`config.mk`:
```
export PLATFORM = ihp-sg13g2
export DESIGN_NAME = ahb_slave_interface
export DESIGN_NICKNAME = d
export VERILOG_FILES = /design/src/rtl/bridge_pkg.sv /design/src/rtl/bridge_addr_decode.sv /design/src/rtl/ahb_slave_interface.sv
export SDC_FILE = /design/constraint.sdc
export NUM_CORES = 1
export LEC_CHECK = 0
export ABC_AREA = 1
export ABC_CLOCK_PERIOD_IN_PS = 800
export BUFFER_PORTS_ARGS = -buffer_cell sg13g2_buf_4
export CAP_MARGIN = 20
export CORE_AREA = 18 18 166 169
export CTS_CLUSTER_SIZE = 7
export DETAILED_ROUTE_END_ITERATION = 10
export DIE_AREA = 0 0 184 187
export HOLD_SLACK_MARGIN = 0.15
export PLACE_DENSITY = 0.58
export SYNTH_ARGS = -nofsm -noshare
export SYNTH_HDL_FRONTEND = slang
export SYNTH_SLANG_ARGS = --single-unit
```
`constraint.sdc`:
```
create_clock -name hclk -period 0.8 [get_ports hclk]
set_clock_uncertainty 0.15 [all_clocks]
set_input_delay 0.12 -clock hclk [delete_from_list [all_inputs] [get_ports hclk]]
set_output_delay 0.12 -clock hclk [all_outputs]
set_load 0.02 [all_outputs]
```
`src/rtl/bridge_pkg.sv`:
```
// Shared constants for the AHB-to-APB bridge: transfer codes, peripheral address map
// and one-hot select encodings.
package bridge_pkg;

  localparam int unsigned AddrWidth = 32;
  localparam int unsigned DataWidth = 32;
  localparam int unsigned SelWidth  = 3;

  localparam logic [1:0] HTRANS_IDLE   = 2'b00;
  localparam logic [1:0] HTRANS_BUSY   = 2'b01;
  localparam logic [1:0] HTRANS_NONSEQ = 2'b10;
  localparam logic [1:0] HTRANS_SEQ    = 2'b11;

  // Three contiguous 64 MiB peripheral windows; SLV_END is exclusive.
  localparam logic [AddrWidth-1:0] SLV0_BASE = 32'h8000_0000;
  localparam logic [AddrWidth-1:0] SLV1_BASE = 32'h8400_0000;
  localparam logic [AddrWidth-1:0] SLV2_BASE = 32'h8800_0000;
  localparam logic [AddrWidth-1:0] SLV_END   = 32'h8C00_0000;

  localparam logic [SelWidth-1:0] SEL_NONE = 3'b000;
  localparam logic [SelWidth-1:0] SEL_SLV0 = 3'b001;
  localparam logic [SelWidth-1:0] SEL_SLV1 = 3'b010;
  localparam logic [SelWidth-1:0] SEL_SLV2 = 3'b100;

endpackage

```
`src/rtl/bridge_addr_decode.sv`:
```
// Address-to-peripheral decoder: maps an AHB address onto a one-hot APB select.
module bridge_addr_decode
  import bridge_pkg::*;
(
  input  logic [AddrWidth-1:0] i_haddr,
  output logic [SelWidth-1:0]  o_sel
);

  always_comb begin
    o_sel = SEL_NONE;
    if (i_haddr >= SLV0_BASE && i_haddr < SLV1_BASE) begin
      o_sel = SEL_SLV0;
    end else if (i_haddr >= SLV1_BASE && i_haddr < SLV2_BASE) begin
      o_sel = SEL_SLV1;
    end else if (i_haddr >= SLV2_BASE && i_haddr < SLV_END) begin
      o_sel = SEL_SLV2;
    end
  end

endmodule

```
`src/rtl/ahb_slave_interface.sv`:
```
// AHB-side front end of the AHB-to-APB bridge: two-stage address/data pipeline,
// transfer qualification and peripheral select decode.
module ahb_slave_interface
  import bridge_pkg::*;
(
  input  logic                 hclk,
  input  logic                 hresetn,
  input  logic                 hwrite,
  input  logic                 hready_in,
  input  logic [1:0]           htrans,
  input  logic [AddrWidth-1:0] haddr,
  input  logic [DataWidth-1:0] hwdata,
  output logic                 valid,
  output logic [AddrWidth-1:0] haddr_0,
  output logic [AddrWidth-1:0] haddr_1,
  output logic [DataWidth-1:0] hwdata_0,
  output logic [DataWidth-1:0] hwdata_1,
  output logic                 hwrite_reg,
  output logic [SelWidth-1:0]  temp_sel
);

  logic [AddrWidth-1:0] r_haddr_0, r_haddr_1;
  logic [DataWidth-1:0] r_hwdata_0, r_hwdata_1;
  logic                 r_hwrite;
  logic                 w_trans_active;
  logic                 w_addr_in_range;

  // Free-running pipeline: the APB FSM picks the stage it needs, so no enable.
  always_ff @(posedge hclk or negedge hresetn) begin
    if (!hresetn) begin
      r_haddr_0  <= '0;
      r_haddr_1  <= '0;
      r_hwdata_0 <= '0;
      r_hwdata_1 <= '0;
      r_hwrite   <= 1'b0;
    end else begin
      r_haddr_0  <= haddr;
      r_haddr_1  <= r_haddr_0;
      r_hwdata_0 <= hwdata;
      r_hwdata_1 <= r_hwdata_0;
      r_hwrite   <= hwrite;
    end
  end

  always_comb begin
    w_trans_active  = (htrans == HTRANS_NONSEQ) || (htrans == HTRANS_SEQ);
    w_addr_in_range = (haddr >= SLV0_BASE) && (haddr < SLV_END);
    valid           = hresetn && hready_in && w_trans_active && w_addr_in_range;
  end

  bridge_addr_decode u_addr_decode (
    .i_haddr (haddr),
    .o_sel   (temp_sel)
  );

  assign haddr_0    = r_haddr_0;
  assign haddr_1    = r_haddr_1;
  assign hwdata_0   = r_hwdata_0;
  assign hwdata_1   = r_hwdata_1;
  assign hwrite_reg = r_hwrite;

endmodule

```
# After elaboration in Yosys (flattened, before gate mapping)
# Cells that the tools add are included.
word_totals:
  input_bits: 70
  word_cells: 24
  reg_bits: 129
  out_inout_bits: 133
classes:
  eq_ne: 2
  order_cmp: 6
  n_mux: 3
  n_reduce_logical: 8
ops:
  columns: ["operator", "count"]
  rows:
  - ["$ge A32 B32 Y1 const B", 3]
  - ["$lt A32 B32 Y1 const B", 3]
  - ["$mux W3", 3]
  - ["$logic_and A1 B1 Y1", 7]
  - ["$eq A2 B2 Y1 const B", 2]
  - ["$logic_or A1 B1 Y1", 1]

# Logic depth before layout (Yosys ltp)
# Gate-level depths: netlist of the first run.
depth:
  depth_word: 5
  mapped_depth: 4
  mapped_depth_nobuf: 4

# By module
# A second synthesis of the first run with hierarchy kept.
unflattened:
  hier_cells: 148
  hier_area_um2: 6481.0
modules_own_cells:
  columns: ["mod", "cells_per_inst", "area_each_um2", "n_inst", "seq_area_each_um2"]
  rows:
  - ["ahb_slave_interface", 136, 6381.2, 1, 6319.6]
  - ["bridge_addr_decode", 12, 99.8, 1, 0.0]

# Worst setup path before layout of the first run
# Ideal clock, no wire load.
synth_timing:
  kind: "input -> output"
  startpoint: "in haddr[31]"
  endpoint: "out temp_sel[0]"
  n_path_buf: 0
  slack_ns: 0.096
  path_stages: 4
  arrival_ns: 0.434
  path_cell_list: "inv_2 nor2_2 nand3_1 nor2b_1"
synth_between:
  elab_chain_len: 4
synth_rtl:
  columns: ["element", "line", "source"]
  rows:
  - ["start: declaration", "ahb_slave_interface.sv:11", "input logic [AddrWidth-1:0] haddr,"]
  - ["$ge A32 B32 Y1 / $lt A32 B32 Y1 (equally long branches)", "bridge_addr_decode.sv:13", "end else if (i_haddr >= SLV1_BASE && i_haddr < SLV2_BASE) begin"]
  - ["$logic_and A1 B1 Y1", "bridge_addr_decode.sv:13", null]
  - ["$mux W3", "bridge_addr_decode.sv:13", null]
  - ["$mux W3 *", "bridge_addr_decode.sv:11", "if (i_haddr >= SLV0_BASE && i_haddr < SLV1_BASE) begin"]
  - ["end: declaration", "ahb_slave_interface.sv:19", "output logic [SelWidth-1:0] temp_sel"]
# Mark *: on every way between the ends. The rest lies on a longest branch, timed or not.

# Worst setup path in the final report of the first run
layout_timing:
  startpoint: "in haddr[28]"
  endpoint: "out temp_sel[0]"
# Same word-level chain as after synthesis.

==> results of run 1 <==
[per-layer routing]
layer	GRT usage	share of wire	up-vias
Metal1	-	-	1339
Metal2	0.1997	0.65	1121
Metal3	0.09190	0.35	4
Metal4	0	0.0019	0
Metal5	0	0	-
[critical path, delay by kind of cell]
kind / cells / cell delay (ns)
buf+inv: 2 / 0.19
simple gates: 3 / 0.33
[metrics by stage]
step | TNS [ns] | instances | hold WS (ns) | total power [mW]
after global placement | -0.007174 | 378 | 0.04725 | 9.964
after CTS | -15.93 | 502 | 0.05537 | 18.92
after floorplan | 0 | 145 | 0.002230 | 9.147
final | -12.25 | 520 | 0.06997 | 18.93
after global routing | -17.64 | 520 | 0.04810 | 19.46
after detailed placement | -0.1702 | 378 | 0.04797 | 9.978
[report_power, final]
group          switching (mW)  internal (mW)  total (mW)
sequential              0.142           8.97        9.11
combinational           0.491           1.07        1.57
clock                    2.34           5.92        8.25
[kinds of logic (layout without fill, tap and decap cells)]
kind of cell,count (synthesis),after routing,share of synthesized area
flip-flops,129,129,0.9803
AND/OR/NAND/NOR,13,13,0.01689
buffers and inverters,3,378,0.002815
[cell usage in the layout (no fill, tap or decap)]
cell / n
buf_1: 34
buf_16: 21
buf_2: 4
buf_4: 67
buf_8: 181
dfrbpq_1: 20
dfrbpq_2: 109
dlygate4sd2_1: 1
dlygate4sd3_1: 66
inv_1: 3
inv_8: 1
nand2_1: 4
nand2_2: 1
nand3_1: 1
nor2_2: 4
nor2b_1: 3
[worst paths after layout]
path,depth (start not counted),slack [ns],end
worst max-delay path,5,-0.12,temp_sel[0]
worst min-delay path,0,0.07,hwdata_1[9]
worst max register to register,2,0.21,hwdata_1[31]
worst min register to register,0,0.07,hwdata_1[9]
max in group asynchronous,5,-0.01,hwdata_0[26]
min in group asynchronous,3,0.11,haddr_0[13]
[area by class of cell]
class / count / area [um2]
fill: 848 / 7483
sequential: 129 / 6517
timing repair buffer: 325 / 6066
clock buffer: 49 / 1504
multi-input combinational: 13 / 119.8
inverter: 3 / 29.03
clock inverter: 1 / 5.443
[cell usage after synthesis, drive strengths merged]
cell type / count / share of area
inv: 3 / 0.0028
dfrbpq: 129 / 0.98
nor2: 4 / 0.0056
nor2b: 3 / 0.0042
nand2: 5 / 0.0056
nand3: 1 / 0.0014
[repair_timing]
item | 4_1_cts | 5_1_grt
hold buffers | 67 | 1
setup endpoints to repair | 133 | 215
pin swaps | 5 | 3
hold endpoints to repair | 258 | 151
gates resized for setup | 218 | 35
setup buffers | 7 | 18
==> run_results.csv, run 1 <==
group,metric,value,unit
sta,post-route-period-util,1.146,
synthesis,synth-seq-cells,129,
floorplanning,fp.dieArea,34410,um2
sta,slew_headroom,0.9322,
setup_path,end_kind,"primary output",
cells_and_area,syn_to_final_growth,120.9,%
worst_hold_path,worstHoldStart,"hwdata_0[9]",
clocking,root_buffer,"buf_8",
status,violations,"fanout limit, setup timing",
global_routing,grt_pass1_wl,25260,um
clocking,cts_sinks,129,
route,drtPass1Iterations,4,
status,status,"finished with violations",
setup_path,crit_top_cell,"buf_4",
sta,finalMaxSlewViolations,0,
cells_and_area,antenna_cells,0,
global_routing,grt_pass1_vias,2867,
sta,tightest_slew,0.1701,ns
synthesis,syn_avg_cell_area,44.46,um2
route,ant_nets,0,
global_routing,grt_overflow,0,
clocking,clk_latency,0.36,ns
sta,fanout_violations,1,
setup_path,critical_path_arrival,0.65,ns
synthesis,synth_seq_area_share,0.9803,
floorplanning,ios,203,
clocking,cts_tree,"built",
route,avgViaCountPerCell,4.738,
floorplanning,die_w,184,um
placed_design,dp_hpwl,11960,um
power_and_ir_drop,leakage,697.1,nW
sta,rsz0062_at_grt,"yes",
sta,finalSetupViolCount,135,
route,metal4_length,34,um
clocking,htree_levels,5,
floorplanning,initial_core_util,0.2968,
sta,timing.fmax,1091,MHz
setup_path,crit_required,0.53,ns
clocking,numCtsBuffers,49,
setup_path,critPathLaunchType,"input port",
setup_path,path_max_fanout,2,
global_routing,grt_max_degree,17,
route,wl_metal2,11380,um
cells_and_area,final_util,0.6556,
synthesis,syn_inst,145,
synthesis,synthDistinctLibCells,8,
setup_path,r2r_start,"hwdata_0[31]",
power_and_ir_drop,vdd.ir_drop.worst,13.19,mV
route,metal3_length,6190,um
placed_design,dpl-instance-area,9948,um2
clocking,clockBufferDepth,3,
cells_and_area,final_area,14240,um2
placed_design,io_buffers,201,
global_routing,grtUsageTotal,0.06947,
route,drt-total-wl,17610,um
sta,finalHoldViolCount,0,
route,drt_iter0_markers,83,
placed_design,gp_congestion,0.5559,
placed_design,pre_cts_ws,-0.08246,ns
power_and_ir_drop,powerDensity,1329,nW/um2
floorplanning,tap-cell-count,0,
run,drv_cap,0,
sta,min_period,0.9165,ns
floorplanning,num_rows,39,
sta,fin_ws,-0.1165,ns
route,routedWlPerCell,33.86,um
setup_path,cp-startpoint,"haddr[28]",
worst_hold_path,hold_class,"reg -> reg",
route,vias,2464,
route,drc,0,
setup_path,critical_path_class,"in -> out",
floorplanning,fp.dieH,187,um
synthesis,netlist_area,6447,um2
synthesis,synth_nets,215,
floorplanning,core,21720,um2
setup_path,cp_slowest_stage_delay,0.14,ns
setup_path,path_cells,"buf_4 -> nor2_2 -> nand3_1 -> nor2b_1 -> buf_4",
clocking,clk_pin_slew,0.02,ns
cells_and_area,layout-drive-gt1-share,0.7462,
global_routing,antenna_found_initial,0,
cells_and_area,nNetsFinal,591,
synthesis,ys_warn_count,1,
setup_path,cpMaxStageDelayCell,"nand3_1",
Note: power is estimated with default switching activity, not from simulation.
==> run 2, diff against run 1 <==
--- a/config.mk
+++ b/config.mk
@@ -15,6 +15,8 @@
 export DIE_AREA = 0 0 184 187
 export HOLD_SLACK_MARGIN = 0.15
 export PLACE_DENSITY = 0.58
+export REMOVE_ABC_BUFFERS = 1
 export SYNTH_ARGS = -nofsm -noshare
 export SYNTH_HDL_FRONTEND = slang
+export SYNTH_HIERARCHICAL = 1
 export SYNTH_SLANG_ARGS = --single-unit
==> run 2 against run 1 <==
The flow still finishes with violations (fanout limit, setup timing). Clock power is essentially flat. Sequential share of layout area is 0.84 points lower. Register-to-register slack lost 0.25 ns. Utilization is 1.1 points higher. Combinational power grew 3%. Total power is 0.46% higher. Fmax about the same. Synthesized area is 0.53% higher. Largest power group unchanged.
==> run_results.csv, run 2 <==
group,metric,value,unit
floorplanning,fp.dieH,187,um
floorplanning,initial_core_util,0.2983,
floorplanning,fp.dieArea,34410,um2
sta,finalSetupViolCount,153,
status,violations,"fanout limit, setup timing",
floorplanning,core,21720,um2
placed_design,dp_hpwl,11830,um
setup_path,critPathLaunchType,"flip-flop",
sta,post-route-period-util,1.146,
cells_and_area,final_cell_mix,"177 x buf_8, 104 x dfrbpq_2, 80 x dlygate4sd3_1, 68 x buf_4, 25 x dfrbpq_1",
sta,tightest_slew,0.1731,ns
sta,hold_ws,0.06344,ns
route,routedWlPerCell,34.81,um
synthesis,netlist_area,6481,um2
placed_design,gp_congestion,0.5547,
power_and_ir_drop,leakage,683.3,nW
setup_path,cpMaxStageDelayCell,"dfrbpq_2",
clocking,htree_levels,5,
sta,fanout_violations,1,
global_routing,grt_pass1_vias,2813,
sta,finalHoldViolCount,0,
synthesis,synth-seq-cells,129,
floorplanning,die_w,184,um
route,ant_nets,0,
synthesis,synth_simple_gate_area_frac,0.02100,
cells_and_area,nNetsFinal,598,
setup_path,crit_family,"flip-flops",
clocking,numCtsBuffers,49,
setup_path,critical_path_arrival,0.65,ns
cells_and_area,syn_to_final_growth,123.5,%
floorplanning,num_rows,39,
worst_hold_path,min_to,"hwdata_1[4]",
synthesis,synthFlopType,"dfrbpq_1",
synthesis,syn_inst,148,
synthesis,yosysMostFrequentCell,"dfrbpq_1",
power_and_ir_drop,power,19.02,mW
global_routing,grt_pass1_wl,25320,um
sta,slew_headroom,0.9310,
power_and_ir_drop,vdd.ir_drop.worst,12.04,mV
route,drtPass1Iterations,4,
synthesis,ys_warn_count,4,
worst_hold_path,min_path_cells,0,
route,drt_iter0_markers,122,
route,avgViaCountPerCell,4.805,
placed_design,io_buffers,201,
setup_path,r2r_start,"haddr_0[15]",
global_routing,grt_max_degree,17,
synthesis,synth_compound_area_frac,0,
floorplanning,tap-cell-count,0,
clocking,clockBufferDepth,3,
setup_path,path_cells,"buf_8",
global_routing,grtUsageTotal,0.07111,
sta,min_period,0.9166,ns
clocking,root_buffer,"buf_8",
setup_path,rrSetupSlack,-0.04,ns
synthesis,yosys.area.top_type,"dfrbpq_1",
route,drt-total-wl,18350,um
clocking,cts_tree,"built",
floorplanning,ios,203,
sta,finalMaxSlewViolations,0,
worst_hold_path,worstHoldStart,"hwdata_0[4]",
setup_path,reg2reg_to,"haddr_1[15]",
cells_and_area,final_common_cell,"buf_8",
sta,fin_ws,-0.1166,ns
setup_path,critical_path_class,"reg -> out",
route,vias,2532,
clocking,clk_latency,0.36,ns
setup_path,path_buf_inv,1,
power_and_ir_drop,combPwrFrac,0.085,
route,drc,0,
synthesis,synth_seq_area_share,0.9751,
global_routing,grt_overflow,0,
power_and_ir_drop,p_int,16.00,mW
synthesis,synth-xor-area-share,0,
synthesis,synthDistinctLibCells,10,
sta,setup_tns,-13.12,ns
synthesis,synth_top_area_share,0.9751,
synthesis,synthMuxAreaShare,0,
global_routing,antenna_found_initial,0,
synthesis,synthTopCellsByArea,"dfrbpq_1 98%, nor2_1 0.45%, nor2b_1 0.42%, nand2_1 0.34%, nor2_2 0.34%",
setup_path,cp_slowest_stage_delay,0.20,ns
setup_path,crit_required,0.53,ns
cells_and_area,antenna_cells,0,
power_and_ir_drop,sw_frac_of_total,0.1585,
clocking,cts_sinks,129,
run,drv_cap,0,
setup_path,end_kind,"primary output",
synthesis,synthTopCellsByCount,"129 x dfrbpq_1, 4 x nor2_1, 3 x nand2_1, 3 x nor2b_1",
power_and_ir_drop,pwr-share-seq,0.479,
status,status,"finished with violations",
power_and_ir_drop,clkPwrFrac,0.436,
synthesis,synth_comb_area_leader,"simple AND/OR/NAND/NOR gates",
setup_path,rr_worst_depth,1,
sta,rsz0062_at_grt,"yes",
setup_path,path_max_fanout,1,
synthesis,syn_avg_cell_area,43.79,um2
cells_and_area,layout-drive-gt1-share,0.7343,
worst_hold_path,hold_class,"reg -> reg",
clocking,clk_pin_slew,0.02,ns
power_and_ir_drop,powerDensity,1312,nW/um2
sta,timing.fmax,1091,MHz
power_and_ir_drop,switchingPower,3.014,mW
## run 2: changes by cell type after synthesis
cell	before	now
nor3_2	0	1
inv_2	1	2
nor2_1	2	4
nand2_1	5	3
nand2_2	0	1
## run 2: worst max-delay path by stage
stage / start / endpoint / cells past startpoint
2_1_floorplan: haddr[31] / temp_sel[0] / 4
3_3_place_gp: hresetn / valid / 4
3_5_place_dp: hresetn / haddr_1[8] / 3
4_1_cts: hresetn / haddr_0[11] / 4
5_1_grt: haddr_1[3] / haddr_1[3] / 1
6_report: haddr_1[24] / haddr_1[24] / 1
## run 2: routing by layer
metal | wire length [um] | GRT usage | up-vias
Metal4 | 110 | 0 | 0
Metal5 | 0 | 0 | -
Metal1 | - | - | 1351
Metal3 | 6295 | 0.08655 | 14
Metal2 | 11940 | 0.2144 | 1167
## run 2: cells by family after synthesis
kind of cell / Yosys count
DFF: 129
and+or+nand+nor: 15
buffers and inverters: 4
## run 2: cell type report
class	instances	area, um2
fill	855	7236
clock inverter	1	5.443
clock buffer	49	1504
sequential	129	6508
timing repair buffer	329	6283
inverter	4	32.66
multi-input combinational	15	154.2
## run 2: stage by stage
| step | setup WS, ns | utilization | cell area [um2] | cells |
|---|---|---|---|---|
| 2_1_floorplan | 0.1401 | - | 6481 | 148 |
| 3_3_place_gp | -0.00007916 | 0.4614 | 10020 | 379 |
| 3_5_place_dp | -0.01422 | 0.4614 | 10020 | 379 |
| 4_1_cts | -0.1331 | 0.6459 | 14030 | 505 |
| 5_1_grt | -0.1766 | 0.6669 | 14490 | 527 |
| 6_report | -0.1166 | 0.6669 | 14490 | 527 |
## run 2: power groups by stage
stage	registers, mW	clock network, mW	logic, mW
final	9.11	8.28	1.62
after global routing	9.12	8.76	1.70
after CTS	9.06	8.32	1.55
after detailed placement	8.97	0	1.02
after global placement	8.96	0	1.02
after floorplan	9.14	0	0.0149
## run 2: timing repair
item,CTS,global route
endpoints found under the setup margin,130,246
gates resized for setup,202,51
hold buffers,71,15
endpoints found under the hold margin,258,180
pin swaps,2,4
setup buffers,5,11
